This run uses the IHP SG13G2 PDK with a modified .lib file. The gates' delay, capacitance and power values were changed, so the results differ from those of the original IHP SG13G2. The other PDK files (.lef, .gds, wire RC) are unchanged.

## config.mk

```make
export PLATFORM = ihp-sg13g2
export DESIGN_NAME = mac_sequencer
export DESIGN_NICKNAME = d
export VERILOG_FILES = /design/src/rtl/mac_pkg.sv /design/src/rtl/mac_seq_cnt.sv /design/src/rtl/mac_sequencer.sv
export SDC_FILE = /design/constraint.sdc
export NUM_CORES = 1
export LEC_CHECK = 0
export BUFFER_PORTS_ARGS = -buffer_cell sg13g2_buf_2
export CAP_MARGIN = 0
export CORE_MARGIN = 22
export CORE_UTILIZATION = 49
export CTS_CLUSTER_SIZE = 6
export DETAILED_ROUTE_END_ITERATION = 10
export HOLD_SLACK_MARGIN = 0.06
export LIB_FILES = /design/modified/sg13g2_stdcell_typ_1p20V_25C.lib
export PLACE_DENSITY = 0.86
export SLEW_MARGIN = 20
export SYNTH_ARGS = -nofsm -noshare
export SYNTH_HDL_FRONTEND = slang
export SYNTH_SLANG_ARGS = --single-unit
export TNS_END_PERCENT = 30
```

## constraint.sdc

```tcl
create_clock -name clk -period 3.2 [get_ports clk]
set_input_delay 0.16 -clock clk [delete_from_list [all_inputs] [get_ports clk]]
set_output_delay 0.16 -clock clk [all_outputs]
set_load 0.02 [all_outputs]
```

## src/rtl/mac_pkg.sv

```systemverilog
// Shared types and width helpers for the MAC neuron sequencer.
package mac_pkg;

    // Ceiling log2; clog2(1) = 0.
    function automatic int unsigned clog2(input int unsigned v);
        int unsigned r;
        r = 0;
        while ((64'(1) << r) < 64'(v)) begin
            r = r + 1;
        end
        return r;
    endfunction

    // Accumulator/activation width for n 8x8 products.
    function automatic int unsigned acc_w(input int unsigned n);
        return 16 + clog2(n);
    endfunction

    // Pair counter width: must hold the value n without wrapping.
    function automatic int unsigned cnt_w(input int unsigned n);
        return (clog2(n + 1) == 0) ? 1 : clog2(n + 1);
    endfunction

    typedef enum logic [2:0] {
        CLR   = 3'd0,
        ACC   = 3'd1,
        DRAIN = 3'd2,
        ACT   = 3'd3,
        OUT   = 3'd4
    } state_e;

endpackage

```

## src/rtl/mac_seq_cnt.sv

```systemverilog
// Pair counter for the sequencer: clears, increments, saturates at N.
module mac_seq_cnt
    import mac_pkg::*;
#(
    parameter int unsigned N     = 8,
    parameter int unsigned CNT_W = cnt_w(N)
) (
    input  logic             clk,
    input  logic             rst,
    input  logic             clr,
    input  logic             inc,
    output logic [CNT_W-1:0] cnt,
    output logic             done
);

    assign done = (cnt == CNT_W'(N));

    // Count accepted pairs; holds at N so it never wraps.
    always_ff @(posedge clk) begin
        if (rst || clr) begin
            cnt <= '0;
        end else if (inc && !done) begin
            cnt <= cnt + CNT_W'(1);
        end
    end

endmodule

```

## src/rtl/mac_sequencer.sv

```systemverilog
// Controller/feeder for the 8x8 MAC neuron datapath.
// Optional feature macro: MAC_SEQ_CNT_CHECK_EN (datapath counter cross-check on err).
module mac_sequencer
    import mac_pkg::*;
#(
    parameter  int unsigned N     = 8,
    localparam int unsigned ACC_W = acc_w(N)
) (
    input  logic             clk,
    input  logic             rst,
    input  logic             s_valid,
    output logic             s_ready,
    input  logic [7:0]       s_in,
    input  logic [7:0]       s_weight,
    output logic             dp_rst,
    output logic [7:0]       dp_in,
    output logic [7:0]       dp_weight,
    output logic             ldIn,
    output logic             ldWeight,
    output logic             ldNReg,
    output logic             count_up,
    output logic             ready,
    input  logic [ACC_W-1:0] outActive,
    input  logic             count_cout,
    output logic             m_valid,
    input  logic             m_ready,
    output logic [ACC_W-1:0] m_data,
    output logic             err
);

    localparam int unsigned CNT_W = cnt_w(N);

    state_e           state;
    state_e           state_next;
    logic [CNT_W-1:0] cnt;
    logic             cnt_done;
    logic             cnt_clr;
    logic             accept;
    logic             acc_pend;

    assign dp_in     = s_in;
    assign dp_weight = s_weight;

    mac_seq_cnt #(
        .N     (N),
        .CNT_W (CNT_W)
    ) u_cnt (
        .clk  (clk),
        .rst  (rst),
        .clr  (cnt_clr),
        .inc  (accept),
        .cnt  (cnt),
        .done (cnt_done)
    );

    // State register.
    always_ff @(posedge clk) begin
        if (rst) begin
            state <= CLR;
        end else begin
            state <= state_next;
        end
    end

    // Next state and strobes; everything except dp_rst is held low during rst.
    always_comb begin
        state_next = state;
        dp_rst     = rst || (state == CLR);
        s_ready    = 1'b0;
        accept     = 1'b0;
        cnt_clr    = 1'b0;
        ldIn       = 1'b0;
        ldWeight   = 1'b0;
        ldNReg     = 1'b0;
        count_up   = 1'b0;
        ready      = 1'b0;
        m_valid    = 1'b0;
        if (!rst) begin
            case (state)
                CLR: begin
                    cnt_clr    = 1'b1;
                    state_next = ACC;
                end
                ACC: begin
                    s_ready  = !cnt_done;
                    accept   = s_valid && s_ready;
                    ldIn     = accept;
                    ldWeight = accept;
                    ldNReg   = acc_pend;
                    count_up = acc_pend;
                    if (accept && (cnt == CNT_W'(N - 1))) begin
                        state_next = DRAIN;
                    end
                end
                DRAIN: begin
                    ldNReg     = acc_pend;
                    count_up   = acc_pend;
                    state_next = ACT;
                end
                ACT: begin
                    ready      = 1'b1;
                    state_next = OUT;
                end
                OUT: begin
                    m_valid = 1'b1;
                    if (m_ready) begin
                        state_next = CLR;
                    end
                end
                default: begin
                    state_next = CLR;
                end
            endcase
        end
    end

    // Accumulate strobe trails each accept by one cycle.
    always_ff @(posedge clk) begin
        if (rst) begin
            acc_pend <= 1'b0;
        end else begin
            acc_pend <= accept;
        end
    end

    // Capture the activated result; held through OUT.
    always_ff @(posedge clk) begin
        if (rst) begin
            m_data <= '0;
        end else if (state == ACT) begin
            m_data <= outActive;
        end
    end

`ifdef MAC_SEQ_CNT_CHECK_EN
    // Sticky flag when the datapath counter disagrees with the pair count.
    always_ff @(posedge clk) begin
        if (rst) begin
            err <= 1'b0;
        end else if ((state == ACT) && !count_cout) begin
            err <= 1'b1;
        end else if ((state == ACC) && count_cout && !cnt_done) begin
            err <= 1'b1;
        end
    end
`else
    logic unused_count_cout;
    assign unused_count_cout = count_cout;
    assign err               = 1'b0;
`endif

endmodule
```

## ihp-sg13g2_excerpts/config.mk

```make
# From ihp-sg13g2/config.mk (excerpt)
# A value set with ?= is a default, which the design's own settings replace.
export DONT_USE_CELLS += \
sg13g2_lgcp_1 \
sg13g2_sighold \
sg13g2_slgcp_1 \
sg13g2_dfrbp_2
export IO_PLACER_V ?= Metal2
export IO_PLACER_H ?= Metal3
export CORE_MARGIN ?= 17.5
export PLACE_DENSITY ?= 0.65
export MIN_ROUTING_LAYER    ?= Metal2
export MAX_ROUTING_LAYER    ?= Metal5
```

## ihp-sg13g2_excerpts/tech.lef

```lef
# From ihp-sg13g2/lef/sg13g2_tech.lef (excerpt)
LAYER Metal1
  TYPE ROUTING ;
  DIRECTION HORIZONTAL ;
  PITCH 0.42 ;
  WIDTH 0.16 ;
END Metal1
LAYER Metal2
  TYPE ROUTING ;
  DIRECTION VERTICAL ;
  PITCH 0.48 ;
  WIDTH 0.20 ;
END Metal2
LAYER Metal3
  TYPE ROUTING ;
  DIRECTION HORIZONTAL ;
  PITCH 0.42 ;
  WIDTH 0.20 ;
END Metal3
LAYER Metal4
  TYPE ROUTING ;
  DIRECTION VERTICAL ;
  PITCH 0.48 ;
  WIDTH 0.20 ;
END Metal4
LAYER Metal5
  TYPE ROUTING ;
  DIRECTION HORIZONTAL ;
  PITCH 0.42 ;
  WIDTH 0.20 ;
END Metal5
# From ihp-sg13g2/lef/sg13g2_stdcell.lef (excerpt)
SITE CoreSite
  CLASS CORE ;
  SIZE 0.48 BY 3.78 ;
END CoreSite
```

## ihp-sg13g2_excerpts/setRC.tcl

```tcl
# From ihp-sg13g2/setRC.tcl (excerpt)
# Resistance in kohm and capacitance in pF, per um of wire. Final timing uses extracted values instead.
set_layer_rc -layer Metal2 -resistance 2.53519E-03 -capacitance 1.69121E-04
set_layer_rc -layer Metal3 -resistance 1.54329E-03 -capacitance 1.82832E-04
set_layer_rc -layer Metal4 -resistance 6.31424E-04 -capacitance 1.66454E-04
set_layer_rc -layer Metal5 -resistance 6.84051E-04 -capacitance 8.57431E-05
set_wire_rc -signal -resistance 2.07259E-03 -capacitance 1.73072E-04
set_wire_rc -clock -resistance 2.48603E-03 -capacitance 1.44812E-04
```

## ihp-sg13g2_excerpts/modified/cells.lib

```liberty
/* modified .lib (not the original values) */
/* An excerpt, not the whole library; the values are the modified ones that the flow read. Cells:
   for some kinds of gate, the type with the most total area after synthesis of run 1. It also
   covers part of the worst setup path after synthesis of run 1. Some of that path's arcs have their
   delay table, with only the index points near the path's slews and loads. The other tables are
   samples, cut to their first index points. Other cells, attributes and tables are omitted. */
/* /design/modified/sg13g2_stdcell_typ_1p20V_25C.lib (modified) */
library (sg13g2_stdcell_typ_1p20V_25C) {
  delay_model : table_lookup;
  capacitive_load_unit (1,pf);
  leakage_power_unit : "1pW";
  time_unit : "1ns";
  voltage_unit : "1V";
  nom_voltage : 1.2;
  power_lut_template (POWER_7x7ds1) {
    variable_1 : input_transition_time;
    variable_2 : total_output_net_capacitance;
  }
  lu_table_template (TIMING_DELAY_7x7ds1) {
    variable_1 : input_net_transition;
    variable_2 : total_output_net_capacitance;
  }
  power_lut_template (passive_POWER_7x1ds1) {
    variable_1 : input_transition_time;
  }
  cell (sg13g2_a21oi_1) {
    area : 9.072;
    cell_leakage_power : 116.767;
    pin (Y) {
      direction : "output";
      function : "!((A1*A2)+B1)";
      timing () {
        related_pin : "A1";
        timing_sense : negative_unate;
        timing_type : combinational;
        cell_rise (TIMING_DELAY_7x7ds1) {
          index_1 ("0.0186, 0.0966, 0.174");
          index_2 ("0.001, 0.0234");
          values ( \
            "0.0530085, 0.201934", \
            "0.082092, 0.238613", \
            "0.0980124, 0.269451" \
          );
        }
      }
      internal_power () {
        related_pin : "B1";
        rise_power (POWER_7x7ds1) {
          index_1 ("0.0186, 0.0966, 0.174");
          index_2 ("0.001, 0.0234, 0.039");
          values ( \
            "0.00180792, 0.00216864, 0.00213536", \
            "0.00176, 0.00196801, 0.00200673", \
            "0.00188415, 0.00190629, 0.00195426" \
          );
        }
      }
    }
    pin (A1) {
      direction : "input";
      capacitance : 0.00412907;
      rise_capacitance : 0.00409071;
      fall_capacitance : 0.00416743;
    }
    pin (A2) {
      direction : "input";
      capacitance : 0.0041778;
      rise_capacitance : 0.00424127;
      fall_capacitance : 0.00411433;
    }
    pin (B1) {
      direction : "input";
      capacitance : 0.00394326;
      rise_capacitance : 0.00403986;
      fall_capacitance : 0.00384667;
    }
  }
  cell (sg13g2_and3_1) {
    area : 12.7008;
    cell_leakage_power : 196.527;
    pin (X) {
      direction : "output";
      function : "(A*B*C)";
      timing () {
        related_pin : "A";
        timing_sense : positive_unate;
        timing_type : combinational;
        cell_rise (TIMING_DELAY_7x7ds1) {
          index_1 ("0.0186, 0.0966");
          index_2 ("0.001, 0.0234, 0.039");
          values ( \
            "0.121366, 0.223436, 0.282786", \
            "0.164295, 0.267054, 0.326793" \
          );
        }
      }
    }
    pin (A) {
      direction : "input";
      capacitance : 0.00243429;
      rise_capacitance : 0.00242746;
      fall_capacitance : 0.00244112;
    }
    pin (B) {
      direction : "input";
      capacitance : 0.00241383;
      rise_capacitance : 0.00245427;
      fall_capacitance : 0.0023734;
    }
    pin (C) {
      direction : "input";
      capacitance : 0.00242158;
      rise_capacitance : 0.00247355;
      fall_capacitance : 0.00236962;
    }
  }
  cell (sg13g2_buf_1) {
    area : 7.2576;
    cell_leakage_power : 135.69;
    pin (X) {
      direction : "output";
      function : "A";
      timing () {
        related_pin : "A";
        timing_sense : positive_unate;
        timing_type : combinational;
        cell_rise (TIMING_DELAY_7x7ds1) {
          index_1 ("0.174, 0.3294");
          index_2 ("0.001, 0.0234, 0.039");
          values ( \
            "0.0923713, 0.151993, 0.190765", \
            "0.118288, 0.180407, 0.219106" \
          );
        }
      }
    }
    pin (A) {
      direction : "input";
      capacitance : 0.00278397;
      rise_capacitance : 0.00282006;
      fall_capacitance : 0.00274788;
    }
  }
  cell (sg13g2_dfrbpq_1) {
    area : 48.9888;
    cell_leakage_power : 668.776;
    pin (Q) {
      direction : "output";
      function : "IQ";
      timing () {
        related_pin : "CLK";
        timing_sense : non_unate;
        timing_type : rising_edge;
        cell_rise (TIMING_DELAY_7x7ds1) {
          index_1 ("0.0186, 0.0966, 0.174");
          index_2 ("0.001, 0.0234");
          values ( \
            "0.178196, 0.252574", \
            "0.221027, 0.29606", \
            "0.250289, 0.325185" \
          );
        }
      }
    }
    pin (CLK) {
      direction : "input";
      capacitance : 0.0026312;
      rise_capacitance : 0.00282088;
      fall_capacitance : 0.00240989;
      internal_power () {
        rise_power (passive_POWER_7x1ds1) {
          index_1 ("0.0186, 0.0966, 0.174");
          values ( \
            "0.012041, 0.0116199, 0.0116487" \
          );
        }
      }
    }
    pin (D) {
      direction : "input";
      capacitance : 0.00134864;
      rise_capacitance : 0.00133905;
      fall_capacitance : 0.00135823;
    }
    pin (RESET_B) {
      direction : "input";
      capacitance : 0.00483233;
      rise_capacitance : 0.00484176;
      fall_capacitance : 0.00482446;
    }
    ff (IQ,IQN) {
      clear : "RESET_B'";
      clocked_on : "CLK";
      next_state : "D";
    }
  }
  cell (sg13g2_inv_1) {
    area : 5.4432;
    cell_leakage_power : 101.435;
    pin (Y) {
      direction : "output";
      function : "!(A)";
      timing () {
        related_pin : "A";
        timing_sense : negative_unate;
        timing_type : combinational;
        cell_rise (TIMING_DELAY_7x7ds1) {
          index_1 ("0.0186, 0.0966, 0.174");
          index_2 ("0.001, 0.0234");
          values ( \
            "0.0324922, 0.134137", \
            "0.0629368, 0.201259", \
            "0.0781457, 0.254427" \
          );
        }
      }
    }
    pin (A) {
      direction : "input";
      capacitance : 0.00272408;
      rise_capacitance : 0.00277324;
      fall_capacitance : 0.00267492;
    }
  }
  cell (sg13g2_mux2_1) {
    area : 18.144;
    cell_leakage_power : 280.826;
    pin (X) {
      direction : "output";
      function : "(!S*A0)+(S*A1)";
      timing () {
        related_pin : "A0";
        timing_sense : positive_unate;
        timing_type : combinational;
        cell_rise (TIMING_DELAY_7x7ds1) {
          index_1 ("0.0186, 0.0966");
          index_2 ("0.001, 0.0234, 0.039");
          values ( \
            "0.12442, 0.235637, 0.305544", \
            "0.180349, 0.29209, 0.362149" \
          );
        }
      }
    }
    pin (A0) {
      direction : "input";
      capacitance : 0.00278055;
      rise_capacitance : 0.00282301;
      fall_capacitance : 0.00273808;
    }
    pin (A1) {
      direction : "input";
      capacitance : 0.00288461;
      rise_capacitance : 0.0029269;
      fall_capacitance : 0.00284232;
    }
    pin (S) {
      direction : "input";
      capacitance : 0.00505031;
      rise_capacitance : 0.00509659;
      fall_capacitance : 0.00500403;
    }
  }
  cell (sg13g2_nand2_1) {
    area : 7.2576;
    cell_leakage_power : 73.9335;
    pin (Y) {
      direction : "output";
      function : "!(A*B)";
      internal_power () {
        related_pin : "B";
        rise_power (POWER_7x7ds1) {
          index_1 ("0.0186, 0.0966, 0.174");
          index_2 ("0.001, 0.0234");
          values ( \
            "0.0017647, 0.00189817", \
            "0.00162669, 0.00177502", \
            "0.00173194, 0.00171923" \
          );
        }
      }
    }
    pin (A) {
      direction : "input";
      capacitance : 0.00314566;
      rise_capacitance : 0.00319113;
      fall_capacitance : 0.0031002;
    }
    pin (B) {
      direction : "input";
      capacitance : 0.00324615;
      rise_capacitance : 0.00337467;
      fall_capacitance : 0.00311762;
    }
  }
  cell (sg13g2_nand3_1) {
    area : 9.072;
    pin (Y) {
      direction : "output";
      function : "!(A*B*C)";
      timing () {
        related_pin : "B";
        timing_sense : negative_unate;
        timing_type : combinational;
        cell_fall (TIMING_DELAY_7x7ds1) {
          index_1 ("0.0966, 0.174");
          index_2 ("0.001, 0.0234");
          values ( \
            "0.112607, 0.316752", \
            "0.13694, 0.361548" \
          );
        }
      }
    }
    pin (A) {
      direction : "input";
      capacitance : 0.00313895;
      rise_capacitance : 0.00317816;
      fall_capacitance : 0.00309974;
    }
    pin (B) {
      direction : "input";
      capacitance : 0.00328034;
      rise_capacitance : 0.00339525;
      fall_capacitance : 0.00316544;
    }
    pin (C) {
      direction : "input";
      capacitance : 0.0032473;
      rise_capacitance : 0.00337927;
      fall_capacitance : 0.00311532;
    }
  }
  cell (sg13g2_nor2_1) {
    area : 7.2576;
    cell_leakage_power : 123.556;
    pin (Y) {
      direction : "output";
      function : "!(A+B)";
      timing () {
        related_pin : "B";
        timing_sense : negative_unate;
        timing_type : combinational;
        cell_rise (TIMING_DELAY_7x7ds1) {
          index_1 ("0.174, 0.3294, 0.6408");
          index_2 ("0.001, 0.0234");
          values ( \
            "0.0763281, 0.255365", \
            "0.0945395, 0.318455", \
            "0.119057, 0.413272" \
          );
        }
      }
    }
    pin (A) {
      direction : "input";
      capacitance : 0.00301027;
      rise_capacitance : 0.00298206;
      fall_capacitance : 0.00303849;
    }
    pin (B) {
      direction : "input";
      capacitance : 0.00288987;
      rise_capacitance : 0.00296284;
      fall_capacitance : 0.00281689;
    }
  }
  cell (sg13g2_nor2b_2) {
    area : 12.7008;
    pin (Y) {
      direction : "output";
      function : "!(A+!B_N)";
      timing () {
        related_pin : "B_N";
        timing_sense : positive_unate;
        timing_type : combinational;
        cell_rise (TIMING_DELAY_7x7ds1) {
          index_1 ("0.0186, 0.0966, 0.174");
          index_2 ("0.001, 0.0468, 0.078");
          values ( \
            "0.0848419, 0.231101, 0.328082", \
            "0.125911, 0.272297, 0.369587", \
            "0.153176, 0.300419, 0.397671" \
          );
        }
      }
    }
    pin (A) {
      direction : "input";
      capacitance : 0.00561493;
      rise_capacitance : 0.0057697;
      fall_capacitance : 0.00546018;
    }
    pin (B_N) {
      direction : "input";
      capacitance : 0.00265367;
      rise_capacitance : 0.00269777;
      fall_capacitance : 0.00260956;
    }
  }
  cell (sg13g2_o21ai_1) {
    area : 9.072;
    cell_leakage_power : 174.763;
    pin (Y) {
      direction : "output";
      function : "!((A1+A2)*B1)";
      timing () {
        related_pin : "A1";
        timing_sense : negative_unate;
        timing_type : combinational;
        cell_rise (TIMING_DELAY_7x7ds1) {
          index_1 ("0.0186, 0.0966");
          index_2 ("0.001, 0.0234, 0.039");
          values ( \
            "0.0962518, 0.322023, 0.476617", \
            "0.137302, 0.368686, 0.523688" \
          );
        }
      }
    }
    pin (A1) {
      direction : "input";
      capacitance : 0.00397843;
      rise_capacitance : 0.00408773;
      fall_capacitance : 0.00386913;
    }
    pin (A2) {
      direction : "input";
      capacitance : 0.00394191;
      rise_capacitance : 0.0041625;
      fall_capacitance : 0.00372132;
    }
    pin (B1) {
      direction : "input";
      capacitance : 0.00378736;
      rise_capacitance : 0.00389355;
      fall_capacitance : 0.00368118;
    }
  }
  cell (sg13g2_or3_2) {
    area : 14.5152;
    cell_leakage_power : 175.497;
    pin (X) {
      direction : "output";
      function : "(A+B+C)";
      timing () {
        related_pin : "A";
        timing_sense : positive_unate;
        timing_type : combinational;
        cell_rise (TIMING_DELAY_7x7ds1) {
          index_1 ("0.0186, 0.0966");
          index_2 ("0.001, 0.0468");
          values ( \
            "0.0722346, 0.143682", \
            "0.114698, 0.186831" \
          );
        }
      }
    }
    pin (A) {
      direction : "input";
      capacitance : 0.00346482;
      rise_capacitance : 0.00347593;
      fall_capacitance : 0.0034537;
    }
    pin (B) {
      direction : "input";
      capacitance : 0.00337886;
      rise_capacitance : 0.00342548;
      fall_capacitance : 0.00333224;
    }
    pin (C) {
      direction : "input";
      capacitance : 0.00321159;
      rise_capacitance : 0.0033433;
      fall_capacitance : 0.00307988;
    }
  }
  cell (sg13g2_tiehi) {
    area : 7.2576;
    cell_leakage_power : 74.9053;
    pin (L_HI) {
      direction : "output";
      function : "1";
    }
  }
  cell (sg13g2_xor2_1) {
    area : 14.5152;
    cell_leakage_power : 234.718;
    pin (X) {
      direction : "output";
      function : "(A^B)";
      timing () {
        related_pin : "A";
        timing_sense : non_unate;
        timing_type : combinational;
        cell_rise (TIMING_DELAY_7x7ds1) {
          index_1 ("0.0186, 0.0966");
          index_2 ("0.001, 0.0234");
          values ( \
            "0.0916129, 0.297441", \
            "0.13625, 0.349077" \
          );
        }
      }
    }
    pin (A) {
      direction : "input";
      capacitance : 0.00563036;
      rise_capacitance : 0.00569738;
      fall_capacitance : 0.00556334;
    }
    pin (B) {
      direction : "input";
      capacitance : 0.0050329;
      rise_capacitance : 0.00511243;
      fall_capacitance : 0.00495336;
    }
  }
}
```

# results with the modified .lib
# Use of the excerpt's cells after synthesis of run 1
# synth_cells_by_type
cell	count	area_um2
dfrbpq_1	27	1322.7
nand2_1	42	304.8
a21oi_1	23	208.7
buf_1	25	181.4
nor2_1	12	87.1
xor2_1	2	29.0
o21ai_1	3	27.2
and3_1	2	25.4
inv_1	4	21.8
mux2_1	1	18.1
or3_2	1	14.5
nor2b_2	1	12.7
nand3_1	1	9.1
tiehi	1	7.3
other types (11)	17	177.7
total	162	2447.6

# Cell delays on the worst setup path before layout of run 1
# OpenSTA, ideal clock, no wires.
# synth_launch
path_kind	register to output
launch_clk_at_ns	0.0000
# synth_arcs
cell	arc	edge_in_out	in_slew_ns	load_cap_pF	cell_delay_ns	out_arrival_ns
dfrbpq_1	CLK -> Q	rise -> rise	0.0000	0.0210	0.2343	0.2343
nor2b_2	B_N -> Y	rise -> rise	0.1071	0.0224	0.1982	0.4325
nand3_1	B -> Y	rise -> fall	0.1242	0.0178	0.2802	0.7128
nor2_1	B -> Y	fall -> rise	0.2465	0.0228	0.2796	0.9924
buf_1	A -> X	rise -> rise	0.2510	0.0200	0.1568	1.1492
# synth_path_end
t_arrival_ns	1.1492
t_required_ns	3.0400
setup_slack_ns	1.8908

# results with the modified .lib
==> results of run 1 <==
-- flip-flops by register name (all words and copies together), names as in the netlist --
register	count
acc_pend	1
m_data	19
state	3
u_cnt.cnt	4
-- cells by family (layout without fill, tap and decap cells) --
logic type | Yosys count | count (layout) | synth area share (%)
compound gates | 30 | 30 | 11.6
xor+xnor | 2 | 2 | 1.19
buf+inv | 31 | 68 | 9.27
flops | 27 | 27 | 54.0
mux | 1 | 1 | 0.741
other cells | 2 | 28 | 0.593
simple gates | 69 | 69 | 22.5
-- where the power goes --
group	switching (uW)	internal, uW
registers	1.01	497
clock network	70.5	52.2
logic	15.7	9.14
total	87.2	559
-- per-layer routing --
metal | global-route usage (%) | vias to the layer above | part of all wire, %
Metal5 | 0 | - | 0
Metal4 | 0.189 | 0 | 0.46
Metal3 | 7.92 | 12 | 44
Metal2 | 13.8 | 479 | 55
Metal1 | - | 628 | -
-- placed cells by master, fill, tap and decap left out --
cell type,n
a21o_1,1
a21oi_1,23
a221oi_1,1
a22oi_1,2
and2_1,2
and3_1,2
buf_1,10
buf_2,49
buf_4,5
dfrbpq_1,27
inv_1,4
mux2_1,1
nand2_1,42
nand3_1,1
nand4_1,2
nor2_1,12
nor2b_1,3
nor2b_2,1
nor3_1,1
nor4_1,2
o21ai_1,3
or3_2,1
tiehi,27
tielo,1
xor2_1,2
-- per-stage QoR --
| stage | instance area (sq um) | util, % | setup WS (ns) | hold WS (ns) | power, uW |
|---|---|---|---|---|---|
| floorplan | 2640 | - | 1.89 | 0.292 | 528 |
| global placement | 2940 | 61.3 | 1.77 | 0.320 | 529 |
| detailed placement | 2940 | 61.3 | 1.76 | 0.320 | 529 |
| CTS | 3020 | 62.9 | 1.67 | 0.169 | 648 |
| global route | 3020 | 62.9 | 1.56 | 0.173 | 663 |
| finish | 3020 | 62.9 | 1.68 | 0.173 | 646 |
-- cell type report --
cell class / count / area, sq um / area share [%]
tie cells: 28 / 203 / 6.73
clock buffers: 6 / 79.8 / 2.64
multi-input cells: 102 / 884 / 29.2
inverters: 4 / 21.8 / 0.721
repair buffers: 58 / 510 / 16.9
flip-flops and latches: 27 / 1320 / 43.8
-- critical path: cells and delay by family (launching register included) --
| kind | cells | cell delay (ns) |
|---|---|---|
| DFF | 1 | 0.28 |
| and+or+nand+nor | 3 | 0.78 |
| buffers and inverters | 1 | 0.13 |
-- how the worst max path moves through the flow --
stage              from          to  slack, ns
3_3_place_gp   state[0]  m_data[13]       1.77
3_5_place_dp   state[0]  m_data[14]       1.76
4_1_cts        state[0]        ldIn       1.67
2_1_floorplan  state[0]    ldWeight       1.89
6_report       state[0]        ldIn       1.68
5_1_grt        state[0]       ready       1.56
==> impl_metrics.py, run 1 <==
metrics = {
    "synth": {
        "netlist.area_leader.share_pct": 54.0,
        "ys_seq_area_share_pct": 54.0,
        "yosys-top-cells-count": "nand2_1, dfrbpq_1, buf_1, a21oi_1, nor2_1",
        "ys_top_cells_by_area": "dfrbpq_1, nand2_1, a21oi_1",
        "synth-seq-cells": 27,
        "synth_ff_type": "dfrbpq_1",
        "syn_area_sq_um": 2450,
        "yosysWarnings": 1,
        "syn_area_per_cell_sq_um": 15.1,
        "synth_area_leader_cell": "dfrbpq_1",
        "syn_inst": 162,
        "netlist-cell-type-count": 25,
        "synth.most_common_cell": "nand2_1",
    },
    "clocking": {
        "post-cts-setup-buffer-count": 0,
        "htree_levels": 2,
        "cts.repair.resized": 0,
        "cts.sinks": 27,
        "numCtsBuffers": 5,
        "cts_tree": "built",
        "clockRootBuffer": "buf_4",
        "ctsHoldBuffers": 0,
        "clock_latency_ns": 0.17,
        "cts_buffer_depth": 2,
        "path_clk_slew_ns": 0.04,
    },
    "pwr": {
        "power.density_nw_per_um2": 214,
        "peakVddDrop_uv": 2040,
        "p_leak_uw": 0.158,
    },
    "die": {
        "die-area_sq_um": 13200,
        "dieHeight_um": 115,
        "rows": 18,
        "nWellTaps": 0,
        "die_x_um": 115,
        "ios": 84,
        "start_util_pct": 51.0,
        "design.core.area_sq_um": 4800,
    },
    "setup_path": {
        "r2r-start": "state[0]",
        "critical-path-max-stage-delay_ns": 0.37,
        "worstPathCellList": "nor2b_2 > nand3_1 > nor2_1 > buf_2",
        "critical_path.slowest_cell": "nand3_1",
        "critical_path_class": "reg2out",
        "cp-start-kind": "register",
        "timing.rr.end": "u_cnt.cnt[0]",
        "worstRegToRegCells": 4,
        "cp_data_arrival_time_ns": 1.36,
        "crit_fanout": 7,
        "reg2reg_setup_slack_ns": 1.73,
        "end_kind": "output port",
        "required_ns": 3.04,
    },
    "global_routing": {
        "grtUsageTotal_pct": 5.28,
        "antenna_found_initial": 0,
        "grt_max_degree": 9,
        "overflow": 0,
        "grt_pass1_vias": 1208,
        "grt_pass1_wl_mm": 7.46,
    },
    "detailed_routing": {
        "drt_iter0_drc": 22,
        "viasPerCell": 4.97,
        "drt-total-wl_mm": 4.76,
        "wl_per_cell_um": 21.2,
        "drtAntennaViolNets": 0,
        "wirelength_metal2_mm": 2.63,
        "metal4WireLength_um": 22,
        "drcViolationCount": 0,
        "dr_total_vias": 1119,
        "first_pass_iters": 4,
        "metal3_length_mm": 2.11,
    },
    "place": {
        "routabilityCongestion": 0.517,
        "place_inst": 219,
        "dpl.hpwl_mm": 3.93,
        "portBuffers": 49,
    },
    "hold_path": {
        "min_path_cells": 2,
        "worstHoldEndpoint": "state[2]",
        "hold_start": "rst",
        "hold_class": "in2reg",
    },
    "layout": {
        "fin_nets": 266,
        "area_delta_synth_final_pct": 23.4,
        "diodes": 0,
        "drive_gt1_share_pct": 24.9,
        "final.fill_count": 260,
        "fin_cells": 225,
    },
    "sta": {
        "rsz0062_at_grt": "false",
        "fin_skew_ns": 0.00544,
        "hold_viol_final": 0,
        "setup_tns_ns": 0,
        "fin_crit_ns": 1.52,
        "worstMarginPinSlew_ns": 0.318,
        "max-slew-margin-rel_pct": 87.3,
        "finalMaxSlewViolations": 0,
        "fmax_mhz": 657,
        "final-setup-viol-count": 0,
        "drv_fanout": 0,
        "timing.final.crit_share_pct": 47.6,
    },
    "job": {
        "drv_cap": 0,
    },
    "status": {
        "status": "finished clean",
    },
}
Note: power is estimated with default switching activity, not from simulation.
==> inputs of run 2 (changes only) <==
--- a/config.mk
+++ b/config.mk
@@ -5,15 +5,16 @@
 export SDC_FILE = /design/constraint.sdc
 export NUM_CORES = 1
 export LEC_CHECK = 0
+export ABC_AREA = 1
 export BUFFER_PORTS_ARGS = -buffer_cell sg13g2_buf_2
 export CAP_MARGIN = 0
 export CORE_MARGIN = 22
-export CORE_UTILIZATION = 49
+export CORE_UTILIZATION = 41
 export CTS_CLUSTER_SIZE = 6
 export DETAILED_ROUTE_END_ITERATION = 10
 export HOLD_SLACK_MARGIN = 0.06
 export LIB_FILES = /design/modified/sg13g2_stdcell_typ_1p20V_25C.lib
-export PLACE_DENSITY = 0.86
+export PLACE_DENSITY = 0.77
 export SLEW_MARGIN = 20
 export SYNTH_ARGS = -nofsm -noshare
 export SYNTH_HDL_FRONTEND = slang
==> constraint.sdc (replaced) <==
create_clock -name clk -period 1.23 [get_ports clk]
set_input_delay 0.0615 -clock clk [delete_from_list [all_inputs] [get_ports clk]]
set_output_delay 0.0615 -clock clk [all_outputs]
set_load 0.02 [all_outputs]
# results with the modified .lib
==> run 2 against run 1 <==
Power grew to 2.9 times the previous value; combinational power grew to 7.0 times the previous value; via count grew 4.1%; core utilization shrank 9.7 points; register-to-register slack lost 1.6 ns; critical endpoint is now ldWeight; highest routed layer unchanged.
==> impl_metrics.py, run 2 <==
metrics = {
    "detailed_routing": {
        "drt-total-wl_mm": 4.83,
        "viasPerCell": 4.79,
        "first_pass_iters": 4,
        "wl_per_cell_um": 19.9,
        "drt_iter0_drc": 54,
        "dr_total_vias": 1165,
        "drtAntennaViolNets": 0,
        "drcViolationCount": 0,
    },
    "setup_path": {
        "worstRegToRegCells": 9,
        "cp_data_arrival_time_ns": 1.10,
        "timing.rr.end": "u_cnt.cnt[2]",
        "critical_path_class": "reg2out",
        "r2r-start": "u_cnt.cnt[3]",
        "cp-start-kind": "register",
        "required_ns": 1.17,
        "crit_fanout": 5,
        "end_kind": "output port",
        "reg2reg_setup_slack_ns": 0.12,
    },
    "synth": {
        "synth-seq-cells": 27,
        "syn_area_per_cell_sq_um": 14.2,
        "netlist-cell-type-count": 18,
        "synth_ff_type": "dfrbpq_1",
        "synth.most_common_cell": "nor2_1",
        "ys_top_cells_by_area": "dfrbpq_1, nor2_1, nor3_1",
        "synth_area_leader_cell": "dfrbpq_1",
        "yosys-top-cells-count": "nor2_1, nor3_1, dfrbpq_1, buf_1, inv_1",
        "ys_seq_area_share_pct": 53.6,
        "syn_inst": 174,
        "yosysWarnings": 1,
        "netlist.area_leader.share_pct": 53.6,
        "syn_area_sq_um": 2470,
    },
    "sta": {
        "worstMarginPinSlew_ns": 0.241,
        "timing.final.crit_share_pct": 94.2,
        "hold_viol_final": 0,
        "fin_skew_ns": 0.00307,
        "final-setup-viol-count": 0,
        "max-slew-margin-rel_pct": 90.4,
        "whs_ns": 0.0705,
        "fin_crit_ns": 1.16,
        "drv_fanout": 0,
        "fmax_mhz": 863,
        "finalMaxSlewViolations": 0,
    },
    "layout": {
        "multi_input_area_sq_um": 871,
        "final_cell_mix": "nor2_1, buf_2, nor3_1",
        "register_area_sq_um": 1330,
        "fin_cells": 243,
        "area_delta_synth_final_pct": 26.0,
        "drive_gt1_share_pct": 27.2,
        "final.fill_count": 347,
        "fin_nets": 284,
        "final_common_cell": "nor2_1",
        "diodes": 0,
        "top_register": "m_data",
        "largestRegisters": "m_data: 19 flops, u_cnt.cnt: 4 flops, state: 3 flops",
        "largest_reg_flops": 19,
    },
    "place": {
        "dpl.hpwl_mm": 3.95,
        "portBuffers": 49,
        "place_inst": 234,
        "routabilityCongestion": 0.501,
    },
    "clocking": {
        "cts_tree": "built",
        "ctsHoldBuffers": 0,
        "path_clk_slew_ns": 0.04,
        "cts.sinks": 27,
        "htree_levels": 2,
        "cts_buffer_depth": 2,
        "clock_latency_ns": 0.17,
        "numCtsBuffers": 5,
        "clockRootBuffer": "buf_4",
    },
    "hold_path": {
        "hold_class": "in2reg",
        "hold_start": "outActive[14]",
        "worstHoldEndpoint": "m_data[14]",
        "min_path_cells": 3,
    },
    "die": {
        "start_util_pct": 42.2,
        "ios": 84,
        "nWellTaps": 0,
        "rows": 20,
        "dieHeight_um": 122,
        "die_x_um": 122,
        "die-area_sq_um": 14800,
        "design.core.area_sq_um": 5840,
    },
    "global_routing": {
        "overflow": 0,
        "grt_pass1_wl_mm": 7.38,
        "grtUsageTotal_pct": 4.66,
        "grt_max_degree": 9,
        "grt_pass1_vias": 1213,
        "antenna_found_initial": 0,
    },
    "job": {
        "drv_cap": 0,
    },
    "pwr": {
        "power.density_nw_per_um2": 598,
        "power_uw": 1860,
        "peakVddDrop_uv": 9840,
        "p_leak_uw": 0.237,
    },
    "status": {
        "status": "finished clean",
    },
}
==> run 2: how the worst max path moves through the flow <==
stage                        start      endpoint  slack [ns]  depth (start not counted)
after floorplan           state[1]  u_cnt.cnt[0]        0.17                          5
after detailed placement  state[1]     m_data[0]        0.02                          6
after CTS                 state[1]         ready      0.0006                          6
final                     state[2]      ldWeight        0.07                          5
after global routing      state[2]        dp_rst      -0.002                          4
after global placement    state[1]     m_data[2]        0.07                          6
==> run 2: area by class of cell <==
type	count	share of cell area [%]
Clock buffer	6	2.57
Inverter	15	2.74
Multi-Input combinational cell	105	28.0
Sequential cell	27	42.7
Tie cell	28	6.54
Timing Repair Buffer	62	17.5
==> run 2: logic make-up (layout without fill, tap and decap cells) <==
kind of cell           count (synthesis)  after routing  share of synthesized area, %
DFF                                   27             27                          53.6
buffers and inverters                 40             83                          10.9
AOI/OAI and AO/OA                      2              2                         0.808
other                                  2             28                         0.589
and+or+nand+nor                      103            103                          34.1
==> run 2: metal layers <==
layer	part of all wire [%]	vias to the layer above	GRT usage, %	routed length (um)
Metal3	44	22	7.42	2110
Metal1	-	666	-	-
Metal5	0	-	0	0
Metal2	54	477	11.7	2630
Metal4	2.0	0	0.0664	97
==> run 2: worst max-delay path, cell delays in order, from the launching register on <==
cell and delay [ns]:
dfrbpq_1 0.25, nor2_2 0.10, nand3_1 0.21, nor3_2 0.14
buf_2 0.12, buf_2 0.10
==> run 2: power by group <==
part / internal (uW) / switching [uW] / total [uW]
combinational: 60.5 / 115 / 175
sequential: 1360 / 17.4 / 1370
clock: 135 / 174 / 309
total: 1550 / 306 / 1860
==> run 2: metrics by stage <==
stage	TNS (ns)	util (%)	setup WS, ns	cell area [sq um]
final	0	53.2	0.0709	3110
after global routing	-0.00245	53.2	-0.00245	3110
after CTS	0	52.7	0.000601	3080
after detailed placement	0	51.1	0.0225	2990
after global placement	0	51.1	0.0749	2990
after floorplan	0	-	0.172	2650
==> run 2: timing repair <==
action / 4_1_cts / 5_1_grt
setup endpoints to repair: 1 / 22
setup buffers: 1 / 2
gates resized for setup: 2 / 4
pin swaps: 0 / 3
==> inputs of run 3 (changes only) <==
--- a/config.mk
+++ b/config.mk
@@ -12,6 +12,7 @@
 export CORE_UTILIZATION = 41
 export CTS_CLUSTER_SIZE = 6
 export DETAILED_ROUTE_END_ITERATION = 10
+export GPL_TIMING_DRIVEN = 0
 export HOLD_SLACK_MARGIN = 0.06
 export LIB_FILES = /design/modified/sg13g2_stdcell_typ_1p20V_25C.lib
 export PLACE_DENSITY = 0.77
# results with the modified .lib
==> run 3 against run 2 <==
Power increased by 3.2%; cell area rose by 11%; sequential power about the same; sequential share of layout area is 4.3 points lower; wire length grew 22%; flip-flop and latch count stayed put; first-iteration DRC count increased by 19%; via count is 11% higher; clock skew is 0.00068 ns higher; largest power group unchanged.
==> impl_metrics.py, run 3 (synthesis results as in run 2) <==
metrics = {
    "setup_path": {
        "crit_path_start": "state[2]",
        "reg2reg_setup_slack_ns": 0.09,
        "critical_path.slowest_cell": "dfrbpq_1",
        "end_kind": "output port",
        "critical-path-max-stage-delay_ns": 0.25,
        "cp_data_arrival_time_ns": 1.10,
        "crit_fanout": 5,
        "critical_path_class": "reg2out",
        "path_buf_inv": 2,
        "cp-start-kind": "register",
        "worstRegToRegCells": 7,
        "required_ns": 1.17,
        "worstPathCellList": "nor2_2 > nand2_1 > nor2b_1 > nand2_2 > inv_1 > buf_2",
        "r2r-start": "state[2]",
        "crit_family": "simple AND/OR/NAND/NOR gates",
        "timing.rr.end": "u_cnt.cnt[1]",
    },
    "sta": {
        "max-slew-margin-rel_pct": 89.7,
        "final-setup-viol-count": 0,
        "fin_skew_ns": 0.00376,
        "timing.final.crit_share_pct": 94.3,
        "worstMarginPinSlew_ns": 0.259,
        "finalMaxSlewViolations": 0,
        "hold_viol_final": 0,
        "fin_crit_ns": 1.16,
        "drv_fanout": 0,
        "fmax_mhz": 862,
        "worst_slack_ns": 0.0698,
        "rsz0062_at_grt": "true",
    },
    "clocking": {
        "cts.sinks": 27,
        "cts_buffer_depth": 2,
        "numCtsBuffers": 5,
        "htree_levels": 2,
        "path_clk_slew_ns": 0.04,
        "cts_tree": "built",
        "clock_latency_ns": 0.17,
        "clockRootBuffer": "buf_4",
    },
    "detailed_routing": {
        "drt_iter0_drc": 64,
        "dr_total_vias": 1289,
        "first_pass_iters": 4,
        "wl_per_cell_um": 21.0,
        "drt-total-wl_mm": 5.92,
        "drtAntennaViolNets": 0,
        "viasPerCell": 4.57,
        "drcViolationCount": 0,
    },
    "die": {
        "design.core.area_sq_um": 5840,
        "rows": 20,
        "dieHeight_um": 122,
        "nWellTaps": 0,
        "ios": 84,
        "start_util_pct": 42.2,
        "die-area_sq_um": 14800,
        "die_x_um": 122,
    },
    "layout": {
        "fin_nets": 323,
        "largest_reg_flops": 19,
        "final_cell_mix": "buf_2, nor2_1, buf_1",
        "final.fill_count": 341,
        "final_common_cell": "buf_2",
        "area_delta_synth_final_pct": 40.0,
        "largestRegisters": "m_data: 19 flops, u_cnt.cnt: 4 flops, state: 3 flops",
        "top_register": "m_data",
        "diodes": 0,
        "drive_gt1_share_pct": 31.6,
    },
    "pwr": {
        "clockPowerShare_pct": 16.6,
        "power_uw": 1920,
        "seqPwrFrac_pct": 71.6,
        "p_comb_share_pct": 11.9,
        "p_leak_uw": 0.211,
        "p_switching_uw": 343,
        "peakVddDrop_uv": 9310,
        "power.density_nw_per_um2": 555,
        "p_int_uw": 1570,
        "swShare_pct": 17.9,
    },
    "job": {
        "drv_cap": 0,
    },
    "place": {
        "dp_slack_ns": 0.00436,
        "dpl.hpwl_mm": 5.07,
        "routabilityCongestion": 0.540,
        "portBuffers": 65,
    },
    "global_routing": {
        "antenna_found_initial": 0,
        "grt_max_degree": 9,
        "grtUsageTotal_pct": 5.67,
        "grt_pass1_vias": 1341,
        "overflow": 0,
        "grt_pass1_wl_mm": 9.01,
    },
    "hold_path": {
        "worstHoldEndpoint": "m_data[11]",
        "hold_start": "outActive[11]",
        "min_path_cells": 3,
        "hold_class": "in2reg",
    },
    "status": {
        "status": "finished clean",
    },
}
-- run 3: worst max path at each step --
stage | slack, ns | depth (start not counted) | endpoint
after detailed placement | 0.004 | 6 | m_data[3]
after CTS | 0.02 | 5 | ldWeight
after global routing | -0.03 | 7 | u_cnt.cnt[1]
final | 0.07 | 6 | s_ready
after global placement | 0.13 | 5 | m_data[5]
after floorplan | 0.17 | 5 | u_cnt.cnt[0]
-- run 3: power by group through the flow --
stage	logic [uW]	registers [uW]	clock network, uW
after floorplan	104	1400	0
after global placement	211	1390	0
after detailed placement	218	1390	0
after CTS	221	1370	331
after global routing	255	1370	360
final	227	1370	317
-- run 3: per-stage QoR --
stage,cell area (sq um),hold slack [ns],utilization (%),TNS [ns],std cells
final,3450,0.0747,59.1,0,282
after floorplan,2650,0.127,-,0,200
after global placement,3240,0.250,55.5,0,265
after detailed placement,3290,0.201,56.4,0,272
after global routing,3450,0.0627,59.1,-0.0432,282
after CTS,3410,0.0640,58.3,0,279
-- run 3: per-layer routing --
| layer | routed length, um | GRT usage (%) | vias up |
|---|---|---|---|
| Metal5 | 0 | 0 | - |
| Metal2 | 3320 | 14.4 | 539 |
| Metal1 | - | - | 740 |
| Metal4 | 31 | 0 | 0 |
| Metal3 | 2570 | 8.94 | 10 |
-- run 3: timing repair --
item                                    4_1_cts  5_1_grt
endpoints found under the setup margin        2        8
pin swaps                                     0        3
hold buffers                                  1        0
setup buffers                                 0        3
endpoints found under the hold margin         1        0
gates resized for setup                       5        7
-- run 3: cell type report --
class	instances	area, sq um	area share [%]
inverters	15	92.5	2.68
flip-flops and latches	27	1330	38.4
plain buffers	25	185	5.36
multi-input cells	105	882	25.5
clock buffers	6	79.8	2.31
repair buffers	76	684	19.8
tie cells	28	203	5.89
-- run 3: worst reg2reg max path, stage delays in order (launching register included) --
cell and delay, ns:
dfrbpq_1 0.25, nor2_2 0.11, nand2_1 0.13, nor2b_1 0.11, nand2_2 0.15, nor3_1 0.14, nor2_1 0.06, nor2b_1 0.06
